## config.mk

```make
export PLATFORM = ihp-sg13g2
export DESIGN_NAME = movem_sequencer_flat
export DESIGN_NICKNAME = d
export VERILOG_FILES = /design/src/rtl/movem_pkg.sv /design/src/rtl/movem_sequencer_if.sv /design/src/rtl/lowest_set_bit8.sv /design/src/rtl/movem_sequencer.sv /design/src/flat_wrapper.sv
export SDC_FILE = /design/constraint.sdc
export NUM_CORES = 1
export LEC_CHECK = 0
export BUFFER_PORTS_ARGS = -buffer_cell sg13g2_buf_2
export CELL_PAD_IN_SITES_DETAIL_PLACEMENT = 1
export CELL_PAD_IN_SITES_GLOBAL_PLACEMENT = 2
export CORE_ASPECT_RATIO = 1.25
export CORE_UTILIZATION = 23
export CTS_CLUSTER_SIZE = 5
export DETAILED_ROUTE_END_ITERATION = 12
export PLACE_DENSITY = 0.64
export SLEW_MARGIN = 20
export SYNTH_ARGS = -nofsm -noshare
export SYNTH_HDL_FRONTEND = slang
export SYNTH_SLANG_ARGS = --single-unit
```

## constraint.sdc

```tcl
create_clock -name clk -period 1.38 [get_ports clk]
set_clock_uncertainty 0.2 [all_clocks]
set_input_delay 0.069 -clock clk [delete_from_list [all_inputs] [get_ports clk]]
set_output_delay 0.069 -clock clk [all_outputs]
set_load 0.1 [all_outputs]
```

## src/rtl/movem_pkg.sv

```systemverilog
// Shared types and constants for the MOVEM register-transfer sequencer.
package movem_pkg;

    typedef enum logic [2:0] {
        IDLE,
        SCAN,
        XFER,
        WB,
        DONE
    } state_t;

    localparam logic DIR_TO_MEM = 1'b0;
    localparam logic DIR_TO_REG = 1'b1;
    localparam int   NUM_DREGS  = 8;

    // Predecrement order walks D7..D0, so the mask is mirrored once at start.
    function automatic logic [NUM_DREGS-1:0] bit_reverse8(input logic [NUM_DREGS-1:0] v);
        logic [NUM_DREGS-1:0] r;
        for (int i = 0; i < NUM_DREGS; i++) begin
            r[i] = v[NUM_DREGS-1-i];
        end
        return r;
    endfunction

endpackage

```

## src/rtl/movem_sequencer_if.sv

```systemverilog
// Memory-side req/ack bus between the MOVEM sequencer and the bus interface.
interface movem_sequencer_if #(
    parameter int DATA_WIDTH = 32
);
    logic                  mem_req;
    logic                  mem_we;
    logic [DATA_WIDTH-1:0] mem_wdata;
    logic [DATA_WIDTH-1:0] mem_rdata;
    logic                  mem_ack;

    modport master (
        output mem_req,
        output mem_we,
        output mem_wdata,
        input  mem_rdata,
        input  mem_ack
    );

    modport slave (
        input  mem_req,
        input  mem_we,
        input  mem_wdata,
        output mem_rdata,
        output mem_ack
    );
endinterface

```

## src/rtl/lowest_set_bit8.sv

```systemverilog
// Combinational priority encoder: index of the lowest set bit of an 8-bit vector.
module lowest_set_bit8
    import movem_pkg::*;
(
    input  logic [NUM_DREGS-1:0] bits,
    output logic [2:0]           index,
    output logic                 any
);
    always_comb begin
        index = '0;
        any   = |bits;
        for (int i = NUM_DREGS - 1; i >= 0; i--) begin
            if (bits[i]) index = 3'(i);
        end
    end
endmodule

```

## src/rtl/movem_sequencer.sv

```systemverilog
// Walks a register mask, moving one data register per req/ack memory handshake.
module movem_sequencer
    import movem_pkg::*;
#(
    parameter int DATA_WIDTH = 32,
    parameter int SEL_WIDTH  = 3
) (
    input  logic                  clk,
    input  logic                  rst,
    input  logic                  start,
    input  logic [7:0]            mask,
    input  logic                  dir,
    input  logic                  predec,
    output logic [SEL_WIDTH-1:0]  reg_sel_b,
    output logic                  s,
    output logic [DATA_WIDTH-1:0] d,
    input  logic [DATA_WIDTH-1:0] reg_q,
    movem_sequencer_if.master     bus,
    output logic                  busy,
    output logic                  done,
    output logic [3:0]            xfer_count
);
    state_t     state;
    logic [7:0] pend;
    logic [7:0] pend_next;
    logic       dir_r;
    logic       predec_r;
    logic [2:0] lsb_idx;
    logic       lsb_any;
    logic [2:0] sel_next;

    lowest_set_bit8 u_lsb (
        .bits  (pend),
        .index (lsb_idx),
        .any   (lsb_any)
    );

    // Dropping the lowest set bit is the same as clearing bit p picked in SCAN.
    assign pend_next = pend & (pend - 8'd1);
    assign sel_next  = predec_r ? (3'd7 - lsb_idx) : lsb_idx;

    assign s             = (state == WB) & ~rst;
    assign bus.mem_wdata = bus.mem_req ? reg_q : '0;

    always_ff @(posedge clk) begin
        if (rst) begin
            state       <= IDLE;
            pend        <= '0;
            dir_r       <= DIR_TO_MEM;
            predec_r    <= 1'b0;
            reg_sel_b   <= '0;
            d           <= '0;
            bus.mem_req <= 1'b0;
            bus.mem_we  <= 1'b0;
            busy        <= 1'b0;
            done        <= 1'b0;
            xfer_count  <= '0;
        end else begin
            case (state)
                IDLE: begin
                    done <= 1'b0;
                    if (start) begin
                        xfer_count <= '0;
                        if (mask != 8'd0) begin
                            pend     <= predec ? bit_reverse8(mask) : mask;
                            dir_r    <= dir;
                            predec_r <= predec;
                            busy     <= 1'b1;
                            state    <= SCAN;
                        end else begin
                            done  <= 1'b1;
                            state <= DONE;
                        end
                    end
                end
                SCAN: begin
                    if (lsb_any) begin
                        reg_sel_b   <= SEL_WIDTH'(sel_next);
                        bus.mem_req <= 1'b1;
                        bus.mem_we  <= (dir_r == DIR_TO_MEM);
                        state       <= XFER;
                    end else begin
                        busy  <= 1'b0;
                        done  <= 1'b1;
                        state <= DONE;
                    end
                end
                XFER: begin
                    if (bus.mem_ack) begin
                        bus.mem_req <= 1'b0;
                        bus.mem_we  <= 1'b0;
                        if (dir_r == DIR_TO_REG) begin
                            d     <= bus.mem_rdata;
                            state <= WB;
                        end else begin
                            pend       <= pend_next;
                            xfer_count <= xfer_count + 4'd1;
                            if (pend_next != 8'd0) begin
                                state <= SCAN;
                            end else begin
                                busy  <= 1'b0;
                                done  <= 1'b1;
                                state <= DONE;
                            end
                        end
                    end
                end
                WB: begin
                    pend       <= pend_next;
                    xfer_count <= xfer_count + 4'd1;
                    if (pend_next != 8'd0) begin
                        state <= SCAN;
                    end else begin
                        busy  <= 1'b0;
                        done  <= 1'b1;
                        state <= DONE;
                    end
                end
                DONE: begin
                    done  <= 1'b0;
                    state <= IDLE;
                end
                default: state <= IDLE;
            endcase
        end
    end
endmodule

```

## src/flat_wrapper.sv

```systemverilog
// flat-port wrapper written by rule: the top's interface ports become plain ports
module movem_sequencer_flat import movem_pkg::*;
#(
    parameter int DATA_WIDTH = 32,
    parameter int SEL_WIDTH  = 3
)
  (clk, rst, start, mask, dir, predec, reg_sel_b, s, d, reg_q, busy, done, xfer_count, bus_mem_req, bus_mem_we, bus_mem_wdata, bus_mem_rdata, bus_mem_ack);
  movem_sequencer_if #(.DATA_WIDTH(DATA_WIDTH)) bus_i ();
  input  logic clk;
  input  logic rst;
  input  logic start;
  input  logic [7:0] mask;
  input  logic dir;
  input  logic predec;
  output logic [SEL_WIDTH-1:0] reg_sel_b;
  output logic s;
  output logic [DATA_WIDTH-1:0] d;
  input  logic [DATA_WIDTH-1:0] reg_q;
  output logic busy;
  output logic done;
  output logic [3:0] xfer_count;
  output wire logic [$bits(bus_i.mem_req)-1:0] bus_mem_req;
  output wire logic [$bits(bus_i.mem_we)-1:0] bus_mem_we;
  output wire logic [$bits(bus_i.mem_wdata)-1:0] bus_mem_wdata;
  input wire logic [$bits(bus_i.mem_rdata)-1:0] bus_mem_rdata;
  input wire logic [$bits(bus_i.mem_ack)-1:0] bus_mem_ack;
  assign bus_mem_req = bus_i.mem_req;
  assign bus_mem_we = bus_i.mem_we;
  assign bus_mem_wdata = bus_i.mem_wdata;
  assign bus_i.mem_rdata = bus_mem_rdata;
  assign bus_i.mem_ack = bus_mem_ack;
  movem_sequencer #(.DATA_WIDTH(DATA_WIDTH), .SEL_WIDTH(SEL_WIDTH)) u_core (.clk(clk), .rst(rst), .start(start), .mask(mask), .dir(dir), .predec(predec), .reg_sel_b(reg_sel_b), .s(s), .d(d), .reg_q(reg_q), .bus(bus_i), .busy(busy), .done(done), .xfer_count(xfer_count));
endmodule
```

==> impl_metrics.csv, run 1 <==
group,metric,value,unit
run_status,status,"completed",
critical_path,startpoint,"u_core.state[1]",
die,tapcell.inserted,0,
sta,worst_pin_slew,0.321,ns
sta,fin_crit_sh,0.975,
sta,fin_setup_tns,0,ns
sta,fin_ws,0.0339,ns
clock_network,clkLatencyLatePin,0.18,ns
die,rows,46,
die,io_pins,154,
critical_path,r2r-start,"u_core.state[1]",
critical_path,rr_worst_depth,7,
detailed_routing,wirelength,18000,um
cells_and_area,area_delta_synth_final,60.3,%
logic_synthesis,netlist_instances,386,
clock_network,cts_tree,"done",
sta,setup_viol,0,
pwr,power_frac_comb,0.473,
placement,numPortBuffers,153,
clock_network,cts.clk_slew.worst_paths,0.03,ns
pwr,p_sw_frac,0.378,
detailed_routing,dr_total_vias,3513,
critical_path,r2r_slack,0.03,ns
placement,place_congestion,0.519,
placement,hpwl,14600,um
sta,finalHoldViolCount,0,
detailed_routing,first_iter_violations,166,
cells_and_area,layout-drive-gt1-share,0.342,
pwr,ir_drop,5.46,mV
clock_network,htreeDepth,3,
clock_network,numCtsBuffers,9,
sta,drv_fanout,0,
critical_path,reg2reg_to,"u_core.pend[1]",
cells_and_area,fillerInstances,1835,
grt,grt_pass1_vias,3656,
die,dieArea,37700,um2
logic_synthesis,synth.distinct_cells,31,
detailed_routing,drtAntennaViolNets,0,
grt,antenna_found_initial,0,
grt,track_usage,0.0627,
sta,relSlewSlack,0.872,
grt,grt_pass1_wl,26200,um
sta,rsz0062_at_grt,"true",
pwr,seq_power_share,0.396,
detailed_routing,wl_per_cell,25.8,um
sta,fmax,0.743,GHz
critical_path,worstSetupEndpoint,"u_core.pend[1]",
logic_synthesis,synth_warnings,1,
sta,slew_violations,0,
clock_network,cts_sinks,56,
logic_synthesis,netlist_area,5810,um2
critical_path,crit_fanout,8,
critical_path,startpoint_type,"flip-flop",
clock_network,cts_root_buf,"buf_8",
pwr,p_leak,954,nW
logic_synthesis,yosysSeqAreaShare,0.473,
detailed_routing,avgViaCountPerCell,5.05,
grt,overflow,0,
placement,place_ws,-0.0429,ns
logic_synthesis,syn_area_per_cell,15.0,um2
cells_and_area,fin_area,9310,um2
sta,layout_min_cycle_time,1.35,ns
pwr,power.density,722,nW/um2
run,drv_cap,0,
sta,holdWs,0.0179,ns
pwr,power.total,0.00672,W
critical_path,cp_data_required_time,1.23,ns
logic_synthesis,ys_seq_elements,56,
pwr,clkPwrFrac,0.131,
placement,post_dp_cell_area,8180,um2
die,die_width,177,um
die,die_h,213,um
cells_and_area,fin_nets,775,
pwr,switching_power,0.00254,W
critical_path,cp.arrival,1.20,ns
die,coreArea,24600,um2
min_path,worstHoldPathType,"in -> reg",
cells_and_area,diodes,0,
grt,grt_max_degree,9,
critical_path,crit_type,"reg -> reg",
die,initial_core_util,0.236,
clock_network,cts_buffer_depth,2,
detailed_routing,drc,0,
pwr,internal-power,0.00418,W
critical_path,end_kind,"flip-flop",
detailed_routing,drtPass1Iterations,4,
==> synth_stat cells <==
library cell  count  area, um2
nand2_1          84        610
dfrbpq_1         56       2740
a21oi_1          54        490
and2_1           36        327
inv_1            16       87.1
o21ai_1          16        145
nor2_1           13       94.3
a21o_1           12        152
buf_1            12       87.1
nand3_1          11       99.8
mux2_1           10        181
nand2b_1          8       72.6
nor3_1            8       72.6
buf_4             7        102
nor2b_1           7       63.5
nor4_1            7       76.2
buf_8             4       94.3
or2_1             4       36.3
a221oi_1          3       43.5
buf_2             3       27.2
a22oi_1           2       21.7
and3_1            2       25.4
nor2_2            2       21.8
nor4_2            2       43.5
a21oi_2           1       14.5
nand4_1           1       10.9
nor2b_2           1       12.7
nor3_2            1       16.3
or3_1             1       12.7
tiehi             1       7.26
xnor2_1           1       14.5
==> layout make-up <==
type                            count  area, um2  area share
Timing Repair Buffer              271       3070       0.330
Multi-Input combinational cell    287       2780       0.298
Clock buffer                        9        212      0.0228
Inverter                           16       88.9     0.00955
Tie cell                           56        406      0.0437
Sequential cell                    56       2750       0.296
==> registers in the layout, summed over array words and instances, names as in the netlist, 3 cells and up <==
register           flops
u_core.pend            8
u_core.xfer_count      4
u_core.reg_sel_b       3
u_core.d              32
u_core.state           3
==> worst min path at each step <==
stage / cells past startpoint / slack [ns] / end / start
after floorplan: 2 / -0.03 / u_core.d[0] / bus_mem_rdata[0]
after global placement: 3 / 0.04 / u_core.d[30] / bus_mem_rdata[30]
after detailed placement: 3 / 0.05 / u_core.d[28] / bus_mem_rdata[28]
after CTS: 4 / 0.002 / u_core.pend[1] / mask[1]
after global routing: 4 / 0.02 / u_core.pend[1] / mask[1]
final: 4 / 0.02 / u_core.pend[6] / mask[1]
==> power by group through the flow <==
stage	Sequential (W)	Clock [W]	Combinational (W)
after floorplan	0.00296	0	0.00175
after global placement	0.00267	0	0.00295
after detailed placement	0.00267	0	0.00297
after CTS	0.00265	0.000925	0.00307
after global routing	0.00269	0.000978	0.00339
final	0.00266	0.000879	0.00318
==> routing by layer <==
| metal | track usage | vias to the layer above | wire [um] |
|---|---|---|---|
| Metal1 | - | 1899 | - |
| Metal2 | 0.163 | 1589 | 10200 |
| Metal3 | 0.0945 | 25 | 7620 |
| Metal4 | 0 | 0 | 112 |
| Metal5 | 0 | - | 0 |
==> cell families after synthesis <==
logic type / share of synthesized area
flops: 0.473
other cells: 0.00125
simple gates: 0.275
xor+xnor: 0.00250
mux: 0.0313
buf+inv: 0.0684
compound gates: 0.149
==> layout by cell type, fill, tap and decap left out, drive strengths merged, types with 9 or more instances in the layout <==
master,count
buf,238
nand2,84
tiehi,56
dfrbpq,56
a21oi,55
dlygate4sd3,42
and2,36
o21ai,16
inv,16
nor2,15
a21o,12
nand3,11
mux2,10
nor3,9
nor4,9
==> what timing repair did <==
item                                   4_1_cts  5_1_grt
endpoints found under the hold margin       41        0
setup endpoints to repair                   21       54
pin swaps                                    3        9
setup buffers                                2       12
hold buffers                                42        0
resized for setup                            1       29
==> per-stage QoR <==
step	utilization	std cells
floorplan	-	441
global placement	0.332	631
detailed placement	0.332	631
CTS	0.369	684
global route	0.378	695
finish	0.378	695
==> worst max-delay path: stages, from the launching register on <==
cell      delay, ns
dfrbpq_2       0.21
buf_1          0.09
nor3_1         0.19
a221oi_1       0.15
buf_2          0.12
buf_8          0.08
a21o_1         0.10
a21oi_1        0.07
No activity file was read; power rests on OpenSTA's default activity.
==> run 2, diff against run 1 <==
- CORE_ASPECT_RATIO: 1.25 -> 0.7
==> impl_metrics.csv, run 2 (synthesis results as in run 1) <==
group,metric,value,unit
run,drv_cap,0,
critical_path,r2r_slack,0.005,ns
critical_path,rr_worst_depth,7,
min_path,worstHoldPathType,"in -> reg",
clock_network,cts_buffer_depth,2,
critical_path,cpMaxStageDelayCell,"dfrbpq_2",
grt,grt_pass1_wl,27300,um
detailed_routing,drc,0,
pwr,seq_power_share,0.385,
pwr,p_sw_frac,0.383,
cells_and_area,fin_nets,789,
sta,drv_fanout,0,
critical_path,cp.arrival,1.23,ns
die,coreArea,24400,um2
cells_and_area,fillerInstances,1801,
detailed_routing,metal2_length,10700,um
grt,grt_max_degree,9,
placement,numPortBuffers,153,
run_status,status,"completed",
die,initial_core_util,0.238,
critical_path,critPathTopFamily,"compound AO/OA/AOI/OAI gates",
critical_path,critPathMaxStageDelay,0.21,ns
cells_and_area,layout-drive-gt1-share,0.355,
sta,worst_pin_slew,0.373,ns
die,die_width,225,um
detailed_routing,drtPass1Iterations,4,
cells_and_area,layout_commonest_cell,"buf_2",
clock_network,htreeDepth,3,
sta,rsz0062_at_grt,"true",
die,tapcell.inserted,0,
die,io_pins,154,
critical_path,end_kind,"flip-flop",
min_path,hp-start,"mask[3]",
pwr,switching_power,0.00262,W
clock_network,cts_tree,"done",
cells_and_area,regMostFlops,"u_core.d",
clock_network,numCtsBuffers,9,
cells_and_area,seqCellArea,2750,um2
detailed_routing,drtAntennaViolNets,0,
cells_and_area,multiInputGateArea,2810,um2
pwr,internal-power,0.00422,W
detailed_routing,first_iter_violations,121,
min_path,min_to,"u_core.pend[4]",
sta,setup_viol,0,
critical_path,crit_type,"reg -> reg",
critical_path,cp_cell_sequence,"nor2_2 > nand2_2 > buf_8 > a221oi_1 > buf_2 > a21o_1 > a21oi_2",
clock_network,cts.clk_slew.worst_paths,0.03,ns
grt,grt_pass1_vias,3921,
cells_and_area,area_delta_synth_final,60.0,%
detailed_routing,wirelength,18600,um
die,rows,34,
cells_and_area,top_regs,"u_core.d x32, u_core.pend x8, u_core.xfer_count x4",
pwr,power.density,736,nW/um2
pwr,p_leak,935,nW
grt,antenna_found_initial,0,
critical_path,r2r-start,"u_core.state[0]",
detailed_routing,wl_per_cell,26.2,um
placement,place_congestion,0.521,
die,dieArea,37800,um2
sta,layout_min_cycle_time,1.38,ns
detailed_routing,avgViaCountPerCell,4.97,
min_path,min_path_cells,4,
sta,finalHoldViolCount,0,
critical_path,startpoint_type,"flip-flop",
sta,relSlewSlack,0.851,
detailed_routing,dr_total_vias,3525,
clock_network,cts_root_buf,"buf_8",
critical_path,cp_data_required_time,1.23,ns
die,die_h,168,um
sta,slew_violations,0,
critical_path,crit_buf_inv,2,
cells_and_area,final_cell_mix,"buf_2 (164), nand2_1 (81), buf_1 (59), tiehi (56), dfrbpq_1 (50)",
critical_path,crit_fanout,8,
pwr,power_frac_comb,0.486,
sta,fmax,0.727,GHz
grt,track_usage,0.0633,
clock_network,cts_sinks,56,
sta,fin_crit_sh,0.997,
sta,fin_setup_tns,0,ns
critical_path,reg2reg_to,"u_core.pend[7]",
cells_and_area,diodes,0,
pwr,power.total,0.00683,W
placement,hpwl,15100,um
grt,overflow,0,
detailed_routing,wl_metal3,7860,um
clock_network,clkLatencyLatePin,0.18,ns
pwr,clkPwrFrac,0.129,
detailed_routing,wl_metal4,47,um
pwr,ir_drop,31.8,mV
cells_and_area,largest_register_ffs,32,
-- run 2: changes by cell type in the layout (fill, tap and decap cells not counted), sizes merged --
cell,previous run,this run
buf,238,252
-- run 2: layout make-up --
cell class / count / share of cell area
Clock buffer: 9 / 0.0229
Inverter: 16 / 0.00957
Tie cell: 56 / 0.0437
Multi-Input combinational cell: 287 / 0.302
Timing Repair Buffer: 285 / 0.325
Sequential cell: 56 / 0.296
-- run 2: per-stage QoR --
stage | instances | area [um2] | hold slack, ns | setup WS, ns | util
after CTS | 690 | 8920 | 0.0000113 | 0.00175 | 0.366
after detailed placement | 636 | 7920 | 0.0438 | -0.0749 | 0.325
after global placement | 636 | 7920 | 0.0410 | -0.0584 | 0.325
after global routing | 709 | 9290 | 0.0143 | -0.0769 | 0.381
final | 709 | 9290 | 0.00913 | 0.00455 | 0.381
after floorplan | 441 | 6270 | -0.0252 | 0.0664 | -
-- run 2: worst reg2reg max path: cells and delay by family, from the launching register on --
kind | cells | stage delay (ns)
and+or+nand+nor | 2 | 0.18
buffers and inverters | 2 | 0.26
DFF | 1 | 0.21
AOI/OAI and AO/OA | 3 | 0.41
-- run 2: layer usage --
layer	GRT usage	share of wire
Metal3	0.103	0.42
Metal4	0	0.0025
Metal5	0	0
Metal2	0.156	0.57
-- run 2: how the worst max path moves through the flow --
| stage | start | to | slack [ns] | cells past startpoint |
|---|---|---|---|---|
| 2_1_floorplan | u_core.bus.mem_req | bus_mem_wdata[10] | 0.07 | 3 |
| 3_3_place_gp | u_core.state[1] | u_core.pend[7] | -0.06 | 7 |
| 3_5_place_dp | u_core.state[1] | u_core.pend[7] | -0.07 | 7 |
| 4_1_cts | u_core.state[1] | u_core.pend[7] | 0.002 | 7 |
| 5_1_grt | u_core.state[0] | u_core.pend[7] | -0.08 | 7 |
| 6_report | u_core.state[0] | u_core.pend[7] | 0.005 | 7 |
-- run 2: power groups by stage --
| stage | Combinational [W] | Sequential, W | Clock (W) |
|---|---|---|---|
| 2_1_floorplan | 0.00175 | 0.00296 | 0 |
| 3_3_place_gp | 0.00292 | 0.00263 | 0 |
| 3_5_place_dp | 0.00293 | 0.00263 | 0 |
| 4_1_cts | 0.00307 | 0.00262 | 0.000923 |
| 5_1_grt | 0.00355 | 0.00265 | 0.000985 |
| 6_report | 0.00332 | 0.00263 | 0.000879 |
-- run 2: timing repair --
item	in CTS	in global routing
gates resized for setup	15	36
setup buffers	3	19
endpoints found under the hold margin	42	0
hold buffers	42	0
pin swaps	6	22
endpoints found under the setup margin	32	44
==> run 3, diff against run 2 <==
- CORE_ASPECT_RATIO: 0.7 -> 1.25
- MAX_ROUTING_LAYER: default -> Metal4
==> impl_metrics.csv, run 3 (synthesis results as in run 1) <==
group,metric,value,unit
clock_network,cts_tree,"done",
cells_and_area,layout_commonest_cell,"buf_2",
pwr,power.total,0.00671,W
placement,place_congestion,0.662,
grt,overflow,0,
clock_network,cts_buffer_depth,2,
placement,placed_cells,631,
critical_path,r2r-start,"u_core.state[1]",
cells_and_area,area_delta_synth_final,59.4,%
clock_network,cts.clk_slew.worst_paths,0.03,ns
grt,grt_max_degree,9,
sta,finalHoldViolCount,0,
sta,slew_violations,0,
critical_path,crit_buf_inv,3,
detailed_routing,dr_total_vias,3495,
cells_and_area,regMostFlops,"u_core.d",
critical_path,cpMaxStageDelayCell,"dfrbpq_2",
detailed_routing,drtPass1Iterations,4,
detailed_routing,drc,0,
pwr,p_leak,956,nW
clock_network,cts_sinks,56,
cells_and_area,fin_cells,695,
run_status,status,"completed",
placement,numPortBuffers,153,
die,tapcell.inserted,0,
min_path,min_path_cells,4,
cells_and_area,layout-drive-gt1-share,0.332,
detailed_routing,wl_per_cell,25.8,um
critical_path,crit_type,"reg -> reg",
clock_network,htreeDepth,3,
clock_network,numCtsBuffers,9,
cells_and_area,largest_register_ffs,32,
critical_path,startpoint_type,"flip-flop",
sta,setup_viol,0,
die,io_pins,154,
grt,grt_pass1_vias,3679,
detailed_routing,drtAntennaViolNets,0,
critical_path,cp_cell_sequence,"buf_2 > nor3_1 > a221oi_1 > buf_2 > buf_8 > a21o_1 > a21oi_1",
sta,rsz0062_at_grt,"true",
pwr,ir_drop,5.90,mV
critical_path,rr_worst_depth,7,
sta,drv_fanout,0,
critical_path,cp.arrival,1.18,ns
grt,grt_pass1_wl,26300,um
die,die_h,213,um
cells_and_area,final_cell_mix,"buf_2 (158), nand2_1 (83), tiehi (56), a21oi_1 (54), buf_1 (54)",
detailed_routing,first_iter_violations,185,
cells_and_area,fillerInstances,1842,
run,drv_cap,0,
critical_path,critPathMaxStageDelay,0.19,ns
critical_path,crit_fanout,8,
detailed_routing,avgViaCountPerCell,5.03,
die,initial_core_util,0.236,
clock_network,clkLatencyLatePin,0.18,ns
min_path,worstHoldPathType,"in -> reg",
critical_path,r2r_slack,0.05,ns
cells_and_area,top_regs,"u_core.d x32, u_core.pend x8, u_core.xfer_count x4",
die,rows,46,
sta,worst_pin_slew,0.322,ns
sta,fin_crit_sh,0.963,
critical_path,crit_path_frequent_cell,"buf_2",
pwr,power.density,725,nW/um2
die,dieArea,37700,um2
grt,antenna_found_initial,0,
min_path,hp-start,"mask[1]",
clock_network,cts_root_buf,"buf_8",
critical_path,reg2reg_to,"u_core.pend[1]",
sta,relSlewSlack,0.872,
die,die_width,177,um
die,coreArea,24600,um2
cells_and_area,fin_nets,775,
grt,track_usage,0.0868,
critical_path,cp_data_required_time,1.23,ns
critical_path,end_kind,"flip-flop",
cells_and_area,diodes,0,
min_path,min_to,"u_core.pend[6]",
sta,holdWs,0.0154,ns
sta,layout_min_cycle_time,1.33,ns
placement,hpwl,14600,um
critical_path,critPathTopFamily,"compound AO/OA/AOI/OAI gates",
detailed_routing,wirelength,17900,um
sta,fmax,0.753,GHz
[run 3: changes by cell type in the layout (fill, tap and decap cells not counted), sizes merged]
| cell | before | now |
|---|---|---|
| buf | 252 | 238 |
[run 3: layout make-up]
type                       instances  area [um2]  share of cell area
timing repair buffer             271        3050               0.329
inverter                          16        88.9             0.00960
tie                               56         406              0.0439
multi-input combinational        287        2750               0.297
clock buffer                       9         212              0.0229
sequential                        56        2750               0.297
[run 3: report_power, final]
part           internal (W)  switching, W
logic               0.00119       0.00198
registers           0.00251      0.000151
clock network      0.000480      0.000394
total               0.00418       0.00253
[run 3: worst min-delay path: cells and delay by family]
| family | cells | cell delay (ns) |
|---|---|---|
| AOI/OAI and AO/OA | 1 | 0.05 |
| buffers and inverters | 1 | 0.07 |
| muxes | 1 | 0.12 |
| and+or+nand+nor | 1 | 0.04 |
[run 3: worst max-delay path by stage]
| stage | startpoint | to | slack, ns | cells past startpoint |
|---|---|---|---|---|
| CTS | u_core.state[0] | u_core.pend[0] | 0.01 | 7 |
| global placement | u_core.state[2] | u_core.pend[1] | -0.03 | 6 |
| floorplan | u_core.bus.mem_req | bus_mem_wdata[10] | 0.07 | 3 |
| global route | u_core.state[1] | u_core.pend[5] | -0.01 | 7 |
| finish | u_core.state[1] | u_core.pend[1] | 0.05 | 7 |
| detailed placement | u_core.state[2] | u_core.pend[5] | -0.04 | 6 |
[run 3: metrics by stage]
stage | util | instance area [um2] | setup TNS, ns | worst slack [ns]
final | 0.376 | 9260 | 0 | 0.0517
after global routing | 0.376 | 9260 | -0.0539 | -0.0112
after CTS | 0.369 | 9100 | 0 | 0.0128
after detailed placement | 0.332 | 8180 | -0.280 | -0.0429
after global placement | 0.332 | 8180 | -0.167 | -0.0336
after floorplan | - | 6270 | 0 | 0.0664
[run 3: metal layers]
layer,vias to the layer above,global-route usage,wire (um)
Metal5,-,-,0
Metal1,1900,-,-
Metal3,38,0.0941,7610
Metal2,1557,0.164,10000
Metal4,0,0,309
[run 3: timing repair]
action / CTS / global route
endpoints found under the setup margin: 21 / 54
hold buffers: 42 / 0
setup buffers: 2 / 11
pin swaps: 3 / 10
hold endpoints to repair: 41 / 0
cloned: 0 / 0
resized for setup: 1 / 18
